--- src/rtl/axi_addr_arb_pkg.sv ---
// Shared types and helpers for the 3:1 AXI address-channel arbiter.
package axi_arb_pkg;

    localparam int unsigned NUM_CH = 3;
    localparam int unsigned IDX_W  = 2;

    typedef enum logic [1:0] {
        ARB_FIXED = 2'd0,
        ARB_RR    = 2'd1,
        ARB_WRR   = 2'd2,
        ARB_RSVD  = 2'd3
    } arb_mode_e;

    typedef logic [IDX_W-1:0] ch_idx_t;

    // Round-robin successor: 0 -> 1 -> 2 -> 0.
    function automatic ch_idx_t next_idx(ch_idx_t idx);
        return (idx >= ch_idx_t'(NUM_CH - 1)) ? ch_idx_t'(0) : idx + ch_idx_t'(1);
    endfunction

endpackage

--- src/rtl/axi_addr_arb_if.sv ---
// Address-channel bundle: three upstream requesters and one downstream port.
interface axi_addr_arb_if #(
    parameter int unsigned PLD_W = 64
);
    import axi_arb_pkg::*;

    logic [NUM_CH-1:0] s_valid;
    logic [NUM_CH-1:0] s_ready;
    logic [PLD_W-1:0]  s_pld0;
    logic [PLD_W-1:0]  s_pld1;
    logic [PLD_W-1:0]  s_pld2;
    logic              m_valid;
    logic              m_ready;
    logic [PLD_W-1:0]  m_pld;
    ch_idx_t           m_src;

    // Arbiter side.
    modport slave (
        input  s_valid, s_pld0, s_pld1, s_pld2, m_ready,
        output s_ready, m_valid, m_pld, m_src
    );

    // Requester/consumer side.
    modport master (
        output s_valid, s_pld0, s_pld1, s_pld2, m_ready,
        input  s_ready, m_valid, m_pld, m_src
    );

endinterface

--- src/rtl/axi_addr_arb_pick.sv ---
// Combinational rotate-priority picker: first set bit of req_i scanning from start_i.
module axi_arb_pick
    import axi_arb_pkg::*;
(
    input  logic [NUM_CH-1:0] req_i,
    input  ch_idx_t           start_i,
    output ch_idx_t           win_o,
    output logic              any_o
);

    ch_idx_t idx_c;
    logic    found_c;

    always_comb begin
        win_o   = start_i;
        found_c = 1'b0;
        idx_c   = start_i;
        for (int unsigned k = 0; k < NUM_CH; k++) begin
            if (!found_c && req_i[idx_c]) begin
                win_o   = idx_c;
                found_c = 1'b1;
            end
            idx_c = next_idx(idx_c);
        end
    end

    assign any_o = |req_i;

endmodule

--- src/rtl/axi_addr_arb.sv ---
// 3:1 AXI address-channel arbiter (fixed / round-robin / weighted RR) with a 1-entry output register.
// Optional per-channel grant counters when AXI_ARB_STATS_EN is defined.
module axi_addr_arb
    import axi_arb_pkg::*;
#(
    parameter int unsigned PLD_W = 64,
    parameter int unsigned CNT_W = 16
) (
    input  logic             clk,
    input  logic             rst_n,
    input  logic             arb_en,
    input  logic [1:0]       arb_mode,
    input  logic [CNT_W-1:0] weight0,
    input  logic [CNT_W-1:0] weight1,
    input  logic [CNT_W-1:0] weight2,
`ifdef AXI_ARB_STATS_EN
    input  logic             stats_clr,
    output logic [31:0]      gnt_cnt0,
    output logic [31:0]      gnt_cnt1,
    output logic [31:0]      gnt_cnt2,
`endif
    axi_addr_arb_if.slave    bus
);

    arb_mode_e         mode;
    logic [NUM_CH-1:0] req;
    logic [NUM_CH-1:0] owner_mask;
    logic [NUM_CH-1:0] ready_c;
    logic [CNT_W-1:0]  owner_weight;
    logic [CNT_W-1:0]  owner_limit;
    logic [PLD_W-1:0]  win_pld;
    ch_idx_t           pick_start;
    ch_idx_t           pick_win;
    ch_idx_t           win;
    logic              pick_any;
    logic              owner_keep;
    logic              load;
    logic              grant;

    logic              m_valid_q, m_valid_d;
    logic [PLD_W-1:0]  m_pld_q,   m_pld_d;
    ch_idx_t           m_src_q,   m_src_d;
    ch_idx_t           last_q,    last_d;
    logic [CNT_W-1:0]  cnt_q,     cnt_d;

    assign mode = arb_mode_e'(arb_mode);
    assign req  = arb_en ? bus.s_valid : {{(NUM_CH-1){1'b0}}, bus.s_valid[0]};
    assign load = ~m_valid_q | bus.m_ready;

    always_comb begin
        case (last_q)
            ch_idx_t'(0): owner_weight = weight0;
            ch_idx_t'(1): owner_weight = weight1;
            default:      owner_weight = weight2;
        endcase
    end

    // A zero weight still grants once per turn; cnt_q == 0 means nobody owns the grant yet.
    assign owner_limit = (owner_weight == '0) ? CNT_W'(1) : owner_weight;
    assign owner_mask  = NUM_CH'(1) << last_q;
    assign owner_keep  = (mode == ARB_WRR) && |(req & owner_mask)
                         && (cnt_q != '0) && (cnt_q < owner_limit);

    assign pick_start = (mode == ARB_RR || mode == ARB_WRR) ? next_idx(last_q) : ch_idx_t'(0);

    axi_arb_pick u_pick (
        .req_i   (req),
        .start_i (pick_start),
        .win_o   (pick_win),
        .any_o   (pick_any)
    );

    assign win     = owner_keep ? last_q : pick_win;
    assign grant   = rst_n & load & pick_any;
    assign ready_c = grant ? (NUM_CH'(1) << win) : '0;

    always_comb begin
        case (win)
            ch_idx_t'(0): win_pld = bus.s_pld0;
            ch_idx_t'(1): win_pld = bus.s_pld1;
            default:      win_pld = bus.s_pld2;
        endcase
    end

    always_comb begin
        m_valid_d = m_valid_q;
        m_pld_d   = m_pld_q;
        m_src_d   = m_src_q;
        last_d    = last_q;
        cnt_d     = cnt_q;
        if (load) begin
            m_valid_d = pick_any;
        end
        if (grant) begin
            m_pld_d = win_pld;
            m_src_d = win;
            last_d  = win;
            // Consecutive-grant count saturates; a handover (or WRR limit hit) restarts at 1.
            if (owner_keep || (mode != ARB_WRR && win == last_q)) begin
                cnt_d = (cnt_q == '1) ? cnt_q : cnt_q + CNT_W'(1);
            end else begin
                cnt_d = CNT_W'(1);
            end
        end
    end

    always_ff @(posedge clk) begin
        if (!rst_n) begin
            m_valid_q <= 1'b0;
            m_pld_q   <= '0;
            m_src_q   <= ch_idx_t'(0);
            last_q    <= ch_idx_t'(2);
            cnt_q     <= '0;
        end else begin
            m_valid_q <= m_valid_d;
            m_pld_q   <= m_pld_d;
            m_src_q   <= m_src_d;
            last_q    <= last_d;
            cnt_q     <= cnt_d;
        end
    end

    assign bus.s_ready = ready_c;
    assign bus.m_valid = m_valid_q;
    assign bus.m_pld   = m_pld_q;
    assign bus.m_src   = m_src_q;

`ifdef AXI_ARB_STATS_EN
    localparam int unsigned STAT_W = 32;

    logic [STAT_W-1:0] gnt_cnt_q [NUM_CH];

    // Clear has priority over a coincident grant.
    always_ff @(posedge clk) begin
        if (!rst_n || stats_clr) begin
            for (int unsigned i = 0; i < NUM_CH; i++) begin
                gnt_cnt_q[i] <= '0;
            end
        end else begin
            for (int unsigned i = 0; i < NUM_CH; i++) begin
                if (bus.s_valid[i] && ready_c[i]) begin
                    gnt_cnt_q[i] <= gnt_cnt_q[i] + STAT_W'(1);
                end
            end
        end
    end

    assign gnt_cnt0 = gnt_cnt_q[0];
    assign gnt_cnt1 = gnt_cnt_q[1];
    assign gnt_cnt2 = gnt_cnt_q[2];
`endif

endmodule

--- src/flat_wrapper.sv ---
// flat-port wrapper written by rule: the top's interface ports become plain ports
module axi_addr_arb_flat import axi_arb_pkg::*;
#(
    parameter int unsigned PLD_W = 64,
    parameter int unsigned CNT_W = 16
)
  (clk, rst_n, arb_en, arb_mode, weight0, weight1, weight2, bus_s_valid, bus_s_pld0, bus_s_pld1, bus_s_pld2, bus_m_ready, bus_s_ready, bus_m_valid, bus_m_pld, bus_m_src);
  axi_addr_arb_if #(.PLD_W(PLD_W)) bus_i ();
  input  logic clk;
  input  logic rst_n;
  input  logic arb_en;
  input  logic [1:0] arb_mode;
  input  logic [CNT_W-1:0] weight0;
  input  logic [CNT_W-1:0] weight1;
  input  logic [CNT_W-1:0] weight2;
  input wire logic [$bits(bus_i.s_valid)-1:0] bus_s_valid;
  input wire logic [$bits(bus_i.s_pld0)-1:0] bus_s_pld0;
  input wire logic [$bits(bus_i.s_pld1)-1:0] bus_s_pld1;
  input wire logic [$bits(bus_i.s_pld2)-1:0] bus_s_pld2;
  input wire logic [$bits(bus_i.m_ready)-1:0] bus_m_ready;
  output wire logic [$bits(bus_i.s_ready)-1:0] bus_s_ready;
  output wire logic [$bits(bus_i.m_valid)-1:0] bus_m_valid;
  output wire logic [$bits(bus_i.m_pld)-1:0] bus_m_pld;
  output wire logic [$bits(bus_i.m_src)-1:0] bus_m_src;
  assign bus_i.s_valid = bus_s_valid;
  assign bus_i.s_pld0 = bus_s_pld0;
  assign bus_i.s_pld1 = bus_s_pld1;
  assign bus_i.s_pld2 = bus_s_pld2;
  assign bus_i.m_ready = bus_m_ready;
  assign bus_s_ready = bus_i.s_ready;
  assign bus_m_valid = bus_i.m_valid;
  assign bus_m_pld = bus_i.m_pld;
  assign bus_m_src = bus_i.m_src;
  axi_addr_arb #(.PLD_W(PLD_W), .CNT_W(CNT_W)) u_core (.clk(clk), .rst_n(rst_n), .arb_en(arb_en), .arb_mode(arb_mode), .weight0(weight0), .weight1(weight1), .weight2(weight2), .bus(bus_i));
endmodule
--- config.mk ---
export PLATFORM = ihp-sg13g2
export DESIGN_NAME = axi_addr_arb_flat
export DESIGN_NICKNAME = d
export VERILOG_FILES = /design/src/rtl/axi_addr_arb_pkg.sv /design/src/rtl/axi_addr_arb_if.sv /design/src/rtl/axi_addr_arb_pick.sv /design/src/rtl/axi_addr_arb.sv /design/src/flat_wrapper.sv
export SDC_FILE = /design/constraint.sdc
export NUM_CORES = 1
export LEC_CHECK = 0
export BUFFER_PORTS_ARGS = -buffer_cell sg13g2_buf_2
export CAP_MARGIN = 25
export CORE_ASPECT_RATIO = 1.25
export CORE_MARGIN = 22
export CORE_UTILIZATION = 31
export CTS_CLUSTER_DIAMETER = 60
export DETAILED_ROUTE_END_ITERATION = 12
export HOLD_SLACK_MARGIN = 0.06
export PLACE_DENSITY = 0.53
export SLEW_MARGIN = 20
export SYNTH_ARGS = -nofsm -noshare
export SYNTH_HDL_FRONTEND = slang
export SYNTH_HIERARCHICAL = 1
export SYNTH_SLANG_ARGS = --single-unit
--- constraint.sdc ---
create_clock -name clk -period 2.75 [get_ports clk]
set_input_delay 0 -clock clk [delete_from_list [all_inputs] [get_ports clk]]
set_output_delay 0 -clock clk [all_outputs]
set_load 0.03 [all_outputs]
==> impl_metrics.toml, run 1 <==
[status]
status = "complete, but fails checks"
violations = "max-fanout violations"

[clock_network]
clock_latency_ns = 0.30
max-clock-path-buffers = 2
cts_inserted_buffers = 17
clock-sinks = 84
clk_pin_slew_ns = 0.03
cts_tree = "built"
cts_root_buffer = "buf_8"
cts_max_level = 4

[route]
drtPass1Iterations = 5
totalWireLength_mm = 40.3
drc = 0
via_count = 7510
drt_iter0_markers = 561
via_per_inst = 5.45
wire_per_inst_um = 29.3
drtAntennaViolNets = 0

[power_and_ir_drop]
power_density_mw_per_mm2 = 225
total_power_mw = 4.09
leakagePower_nw = 1140
vdd_drop_max_mv = 3.19

[logic_synthesis]
synth-seq-cells = 84
ys_warn_count = 5
synth_area_mm2 = 0.0107
synthCells = 732
ys_types = 34
synth.avg_cell_area_um2 = 14.6
ys_seq_area_share_pct = 38.5

[finish]
final_common_cell = "buf_2"
n_antenna_cell = 0
drive_above_1_share_pct = 26.7
area_growth_pct = 69.9
most-common-layout-cells = "buf_2 (332), dlygate4sd3_1 (192), inv_1 (155)"
fin_nets = 1616

[worst_setup_path]
crit_fanout = 8
crit_slowest_cell = "dlygate4sd3_1"
reg2reg_slack_ns = 0.14
critPathKind = "register to register"
slowest_delay_ns = 0.38
r2r_end = "u_core/bus.m_pld[61]"
r2r_cells = 13
worstReg2RegStart = "u_core/bus.m_src[0]"
worstPathCellList = "buf_8, mux2_1, a21oi_2, and4_1, and4_1, a22oi_1, or4_1, a21o_1, mux2_2, buf_4, mux2_1, dlygate4sd3_1, o21ai_1"
cp-start-kind = "register"
crit_arrival_ns = 2.76
required_ns = 2.90
end_kind = "register"

[floorplan]
core_mm2 = 0.0338
start_util_pct = 31.6
die_x_um = 210
tap-cell-count = 0
die_h_um = 252
die_area_mm2 = 0.0529
row_count = 54
io_pins = 319

[place]
port_buffers = 318
gp_congestion = 0.635
hpwl_mm = 29.1

[worst_hold_path]
hp-start = "bus_s_valid[1]"
min_to = "u_core/bus.m_valid"
min_path_type = "input port to register"
hold_path_depth = 5

[global_routing]
metal4_usage_pct = 0.514
gr-usage-metal2_pct = 25.1
grt_pass1_vias = 7793
antenna_found_initial = 0
busiest_layer = "Metal2"
grt_util_metal3_pct = 15.7
grt-ovfl-total = 0
grt_max_degree = 17
grt_use_total_pct = 10.0
grt_pass1_wl_mm = 58.6

[sta]
fin_setup_tns_ns = 0
hold_viol = 0
slew_viol_final = 0
period_share_pct = 94.9
worst_pin_slew_ns = 0.446
min_period_ns = 2.61
max_freq_mhz = 383
rsz0062_at_grt = "false"
fin_skew_ns = 0.00504
setup_viol = 0
max_slew_margin_pct = 82.2
drv_fanout = 1

[run]
max-cap-violations = 0
-- Yosys cell counts --
cell,count,area [um2]
inv_1,143,778
o21ai_1,90,816
mux2_1,86,1560
dfrbpq_1,84,4120
a22oi_1,74,803
a21oi_1,39,354
buf_1,36,261
nand2_1,21,152
and2_1,17,154
nor2_1,16,116
buf_4,14,203
nand3_1,13,118
nor3_1,12,109
nand2b_1,9,81.6
and4_1,8,116
a21o_1,7,88.9
nand4_1,7,76.2
nor2b_1,7,63.5
a221oi_1,5,72.6
nand3b_1,5,63.5
or2_1,5,45.4
xnor2_1,5,72.6
a21oi_2,4,58.1
nor4_1,4,43.5
and3_1,3,38.1
buf_16,3,136
buf_2,3,27.2
or3_1,3,38.1
buf_8,2,47.2
or4_1,2,29.0
xor2_1,2,29.0
inv_2,1,7.26
nor2b_2,1,12.7
tiehi,1,7.26
-- metal layers --
metal,vias to the layer above,routed length (um)
Metal5,-,0
Metal1,3756,-
Metal2,3490,20700
Metal4,0,1660
Metal3,264,17900
-- cell type report --
type | count | area, um2
Multi-Input combinational cell | 445 | 5140
Clock inverter | 12 | 65.3
Timing Repair Buffer | 591 | 6700
Clock buffer | 17 | 749
Tie cell | 84 | 610
Fill cell | 1878 | 15600
Inverter | 144 | 789
Sequential cell | 84 | 4120
-- registers in the layout (all words and copies together), names as in the netlist --
| signal | cells |
|---|---|
| u_core/bus.m_valid | 1 |
| u_core/last_q | 1 |
| u_core/bus.m_src | 2 |
| u_core/bus.m_pld | 64 |
| u_core/cnt_q | 16 |
-- kinds of logic (layout without fill, tap and decap cells) --
kind of cell	count (synthesis)	count (layout)	synth area share (%)
xor gates and xnor gates	7	7	0.950
DFF	84	84	38.5
AOI/OAI and AO/OA	219	219	20.5
other	1	84	0.0679
buffers and inverters	202	764	13.7
and+or+nand+nor	133	133	11.8
muxes	86	86	14.6
-- worst max-delay path, delay by kind of cell (launching register included) --
kind | cells | cell delay (ns)
AO/OA/AOI/OAI | 4 | 0.45
buffers and inverters | 3 | 0.64
multiplexers | 3 | 0.53
flip-flops | 1 | 0.26
AND/OR/NAND/NOR | 3 | 0.58
-- power breakdown --
group / switching, mW / internal (mW)
clock network: 0.419 / 0.883
registers: 0.0435 / 1.80
logic: 0.456 / 0.486
total: 0.919 / 3.17
-- timing repair --
item | 4_1_cts | 5_1_grt
setup buffers | 0 | 7
gates resized for setup | 1 | 13
endpoints found under the hold margin | 69 | 0
endpoints found under the setup margin | 2 | 9
hold buffers | 192 | 0
pin swaps | 0 | 5
-- how the worst max path moves through the flow --
stage                         from              endpoint  slack (ns)
5_1_grt        u_core/bus.m_src[0]  u_core/bus.m_pld[61]        0.01
2_1_floorplan  u_core/bus.m_src[0]  u_core/bus.m_pld[46]        0.60
4_1_cts        u_core/bus.m_src[0]   u_core/bus.m_pld[5]        0.03
3_3_place_gp   u_core/bus.m_src[0]  u_core/bus.m_pld[52]        0.16
3_5_place_dp   u_core/bus.m_src[0]  u_core/bus.m_pld[47]        0.11
6_report       u_core/bus.m_src[0]  u_core/bus.m_pld[61]        0.14
-- metrics by stage --
stage / cell area [um2] / worst slack (ns) / util [%] / hold slack [ns] / std cells
after floorplan: 11300 / 0.605 / - / 0.0807 / 815
after global placement: 14100 / 0.161 / 41.7 / 0.204 / 1149
after detailed placement: 14100 / 0.108 / 41.7 / 0.207 / 1149
after CTS: 18100 / 0.0329 / 53.4 / 0.138 / 1370
after global routing: 18200 / 0.0112 / 53.8 / 0.177 / 1377
final: 18200 / 0.142 / 53.8 / 0.151 / 1377
Note: power is estimated with default switching activity, not from simulation.
==> run 2: changes to the inputs <==
Clock period 2.75 ns to 2.4 ns, I/O delays scaled along.
==> run 2 against run 1 <==
The run ends with max-fanout violations, negative setup slack unresolved. Clock skew up 0.00066 ns. Sequential share of layout area down 1.1 points. Non-clock buffer count up 29. Setup slack worse by 0.15 ns. Clock-buffer cell count unchanged. Critical endpoint is now u_core/bus.m_pld[51].
==> impl_metrics.toml, run 2 (synthesis gave the netlist of run 1 again) <==
[worst_setup_path]
cpLargestDelayFamily = "simple AND/OR/NAND/NOR gates"
worstPathCellList = "buf_8, buf_1, mux2_1, o21ai_1, and4_1, and4_1, a22oi_1, or4_1, a21o_1, buf_2, mux2_1, or3_2, buf_8, buf_1, buf_4, o21ai_1"
crit_fanout = 8
required_ns = 2.55
startpoint = "u_core/bus.m_src[0]"
crit_slowest_cell = "or4_1"
reg2reg_slack_ns = -0.006
cp-start-kind = "register"
r2r_cells = 16
cp.buffers_inverters = 6
slowest_delay_ns = 0.24
critPathKind = "register to register"
crit_arrival_ns = 2.56
r2r_end = "u_core/bus.m_pld[51]"
end_kind = "register"
worstReg2RegStart = "u_core/bus.m_src[0]"

[clock_network]
cts_inserted_buffers = 17
cts_max_level = 4
clk_pin_slew_ns = 0.03
clock_latency_ns = 0.29
cts_tree = "built"
clock-sinks = 84
max-clock-path-buffers = 2
cts_root_buffer = "buf_8"

[power_and_ir_drop]
total_power_mw = 4.80
power_density_mw_per_mm2 = 251
vdd_drop_max_mv = 8.32
leakagePower_nw = 1120

[worst_hold_path]
min_path_type = "input port to register"
hold_path_depth = 5
min_to = "u_core/bus.m_valid"
hp-start = "bus_s_valid[1]"

[floorplan]
die_x_um = 210
core_mm2 = 0.0338
tap-cell-count = 0
row_count = 54
die_area_mm2 = 0.0529
die_h_um = 252
io_pins = 319
start_util_pct = 31.6

[route]
via_per_inst = 5.47
drc = 0
via_count = 7685
drtAntennaViolNets = 0
totalWireLength_mm = 41.3
drtPass1Iterations = 5
wire_per_inst_um = 29.4
drt_iter0_markers = 531

[finish]
area_growth_pct = 78.9
drive_above_1_share_pct = 28.3
largest_reg_flops = 64
layout.cells.non_filler = 1406
most-common-layout-cells = "buf_2 (334), dlygate4sd3_1 (195), inv_1 (155)"
fin_nets = 1645
final_common_cell = "buf_2"
n_antenna_cell = 0

[place]
gp_congestion = 0.637
port_buffers = 318
dpl.cell_count = 1164
hpwl_mm = 29.0

[sta]
setup_ws_ns = -0.00624
setup_viol = 2
max_slew_margin_pct = 83.5
rsz0062_at_grt = "true"
fin_setup_tns_ns = -0.00907
whs_ns = 0.167
period_share_pct = 100
drv_fanout = 1
worst_pin_slew_ns = 0.414
max_freq_mhz = 416
slew_viol_final = 0
hold_viol = 0
fin_skew_ns = 0.00570
min_period_ns = 2.41

[global_routing]
grt_pass1_wl_mm = 59.6
grt-ovfl-total = 0
grt_max_degree = 17
grt_use_total_pct = 10.2
antenna_found_initial = 0
grt_pass1_vias = 7831

[status]
violations = "max-fanout violations, negative setup slack"
status = "complete, but fails checks"

[run]
max-cap-violations = 0
==> run 2: how the worst max path moves through the flow <==
| stage | slack [ns] | end | cells after the start |
|---|---|---|---|
| after floorplan | 0.25 | u_core/bus.m_pld[46] | 16 |
| after global placement | 0.04 | u_core/bus.m_pld[58] | 15 |
| after detailed placement | 0.03 | u_core/bus.m_pld[47] | 15 |
| after CTS | -0.01 | bus_s_ready[2] | 16 |
| after global routing | -0.18 | bus_s_ready[1] | 16 |
| final | -0.006 | u_core/bus.m_pld[51] | 16 |
==> run 2: area by class of cell <==
| class | count | area (um2) |
|---|---|---|
| tie cells | 84 | 610 |
| fillers | 1737 | 14700 |
| inverters | 144 | 789 |
| repair buffers | 620 | 7650 |
| clock buffers | 17 | 749 |
| clock inverters | 12 | 65.3 |
| multi-input cells | 445 | 5160 |
| flip-flops and latches | 84 | 4120 |
==> run 2: repair_timing <==
item	4_1_cts	5_1_grt
setup endpoints to repair	3	78
pin swaps	10	9
setup buffers	13	5
hold endpoints to repair	69	0
resized for setup	30	19
hold buffers	195	0
==> run 2: per-layer routing <==
layer,vias to the layer above,wire length (um),global-route usage (%)
Metal5,-,9,0
Metal4,2,2010,0.445
Metal3,295,18400,15.7
Metal2,3570,20900,26.0
Metal1,3818,-,-
==> run 2: tightest hold or removal path: stages <==
cell and delay (ns):
buf_2 0.06, and2_1 0.11, or3_1 0.12, inv_1 0.04
a21oi_1 0.07
==> run 2: metrics by stage <==
| stage | setup slack (ns) | cell area (um2) | util [%] |
|---|---|---|---|
| floorplan | 0.255 | 11300 | - |
| global placement | 0.0433 | 14500 | 42.8 |
| detailed placement | 0.0339 | 14500 | 42.8 |
| CTS | -0.0150 | 18900 | 55.8 |
| global route | -0.180 | 19100 | 56.6 |
| finish | -0.00624 | 19100 | 56.6 |
==> run 2: report_power, final <==
part	switching, mW	internal [mW]	total [mW]
Sequential	0.0485	2.06	2.11
Clock	0.485	1.01	1.50
Combinational	0.552	0.648	1.20
==> run 3: changes to the inputs <==
Clock period 2.4 ns to 3.09 ns, I/O delays scaled along.
==> run 3 against run 2 <==
The flow finishes with violations (max-fanout violations). Combinational power decreased by 31%. Die area unchanged. Clock-buffer cell count unchanged. Clock skew up 0.0077 ns. Routed wire length shrank 3.3%. Setup slack better by 0.14 ns. First-iteration DRC count rose by 2.8%. Maximum frequency fell by 19%. Via count fell by 3.3%. Critical path depth is 3 lower. Flip-flop and latch count is the same.
==> impl_metrics.toml, run 3 (synthesis gave the netlist of run 1 again) <==
[clock_network]
cts_inserted_buffers = 17
max-clock-path-buffers = 2
cts_tree = "built"
cts_setup_buffers = 0
cts_root_buffer = "buf_8"
clk_pin_slew_ns = 0.03
cts_max_level = 4
clock_latency_ns = 0.30
clock-sinks = 84

[global_routing]
grt_pass1_vias = 7747
grt_pass1_wl_mm = 57.9
grt_max_degree = 17
grt_use_total_pct = 9.89
grt-ovfl-total = 0
antenna_found_initial = 0

[power_and_ir_drop]
comb_power_share_pct = 22.9
switching_share_pct = 22.7
power_density_mw_per_mm2 = 202
leakagePower_nw = 1150
intPower_mw = 2.81
power.switching_mw = 0.824
pwr-share-clk_pct = 32.1
p_seq_share_pct = 45.0
vdd_drop_max_mv = 3.85

[sta]
min_period_ns = 2.96
hold_viol = 0
max_freq_mhz = 338
setup_viol = 0
worst_pin_slew_ns = 0.382
period_share_pct = 95.7
max_slew_margin_pct = 84.7
fin_skew_ns = 0.0134
drv_fanout = 1
fin_setup_tns_ns = 0
slew_viol_final = 0
rsz0062_at_grt = "false"

[route]
via_per_inst = 5.46
via_count = 7432
drtAntennaViolNets = 0
drtPass1Iterations = 5
totalWireLength_mm = 39.9
drt_iter0_markers = 546
wire_per_inst_um = 29.3
drc = 0

[finish]
area_growth_pct = 68.4
final_common_cell = "buf_2"
final_cell_area_mm2 = 0.0180
largest_reg_flops = 64
fin_nets = 1600
most-common-layout-cells = "buf_2 (331), dlygate4sd3_1 (193), inv_1 (155)"
n_antenna_cell = 0
n_fill_cell = 1862
multi_input_area_mm2 = 0.00512
seq_area_mm2 = 0.00412
drive_above_1_share_pct = 26.5

[floorplan]
row_count = 54
core_mm2 = 0.0338
die_h_um = 252
io_pins = 319
start_util_pct = 31.6
die_area_mm2 = 0.0529
tap-cell-count = 0
die_x_um = 210

[worst_setup_path]
required_ns = 3.27
crit_arrival_ns = 3.14
worstReg2RegStart = "u_core/bus.m_src[0]"
end_kind = "register"
reg2reg_slack_ns = 0.13
r2r_end = "u_core/bus.m_pld[26]"
cp-endpoint = "u_core/bus.m_pld[26]"
r2r_cells = 13
cp-start-kind = "register"
crit_fanout = 8
startpoint = "u_core/bus.m_src[0]"
critPathKind = "register to register"

[status]
violations = "max-fanout violations"
status = "complete, but fails checks"

[worst_hold_path]
min_path_type = "input port to register"

[place]
hpwl_mm = 28.9
gp_congestion = 0.629
port_buffers = 318
dpl_cell_area_mm2 = 0.0140

[run]
max-cap-violations = 0
-- run 3: cell count changes in the layout (fill, tap and decap cells not counted), sizes merged --
cell	previous run	this run
buf	442	399
dlygate4sd3	195	193
-- run 3: worst min-delay path by stage --
stage / cells after the start / slack (ns) / endpoint / start
finish: 5 / 0.16 / u_core/bus.m_valid / bus_s_valid[1]
global placement: 3 / 0.20 / u_core/bus.m_pld[36] / bus_s_pld2[36]
floorplan: 1 / 0.08 / u_core/last_q[1] / rst_n
CTS: 5 / 0.13 / u_core/bus.m_valid / bus_s_valid[1]
global route: 5 / 0.17 / u_core/bus.m_valid / bus_s_valid[1]
detailed placement: 3 / 0.21 / u_core/bus.m_pld[50] / bus_s_pld2[50]
-- run 3: per-stage QoR --
step	setup slack, ns	utilization (%)	std cells	hold slack [ns]	total power [mW]
3_5_place_dp	0.243	41.5	1139	0.208	2.30
2_1_floorplan	0.945	-	815	0.0807	2.04
6_report	0.132	53.3	1361	0.156	3.63
3_3_place_gp	0.285	41.5	1139	0.205	2.30
4_1_cts	0.0104	53.3	1361	0.132	3.64
5_1_grt	0.0188	53.3	1361	0.165	3.76
-- run 3: worst max-delay path: stages, from the launching register on --
cell and delay (ns):
dfrbpq_1 0.26, mux2_1 0.20, o21ai_1 0.26, and4_1 0.24, and4_1 0.18, a22oi_1 0.07
or4_1 0.24, a21oi_1 0.15, mux2_1 0.28, buf_1 0.17, buf_1 0.19, a22oi_1 0.15
o21ai_1 0.07, dlygate4sd3_1 0.39
-- run 3: power groups by stage --
stage	registers, mW	clock network [mW]	logic [mW]
after global placement	1.65	0	0.649
after CTS	1.63	1.19	0.809
after detailed placement	1.65	0	0.650
final	1.64	1.17	0.832
after floorplan	1.73	0	0.309
after global routing	1.64	1.23	0.886
-- run 3: repair_timing --
action                                  4_1_cts  5_1_grt
hold endpoints to repair                     69        0
endpoints found under the setup margin        0        8
resized for setup                             0        4
hold buffers                                193        0
-- run 3: final cells by class --
cell class              count  share of cell area (%)
clock buffers              17                    4.16
clock inverters            12                   0.363
inverters                 144                    4.36
multi-input cells         445                    28.4
flip-flops and latches     84                    22.8
tie cells                  84                    3.38
repair buffers            575                    36.5
-- run 3: layer usage --
| layer | global-route usage, % | wire [um] |
|---|---|---|
| Metal5 | 0 | 10 |
| Metal4 | 0.231 | 1370 |
| Metal3 | 16.0 | 18400 |
| Metal2 | 24.3 | 20100 |
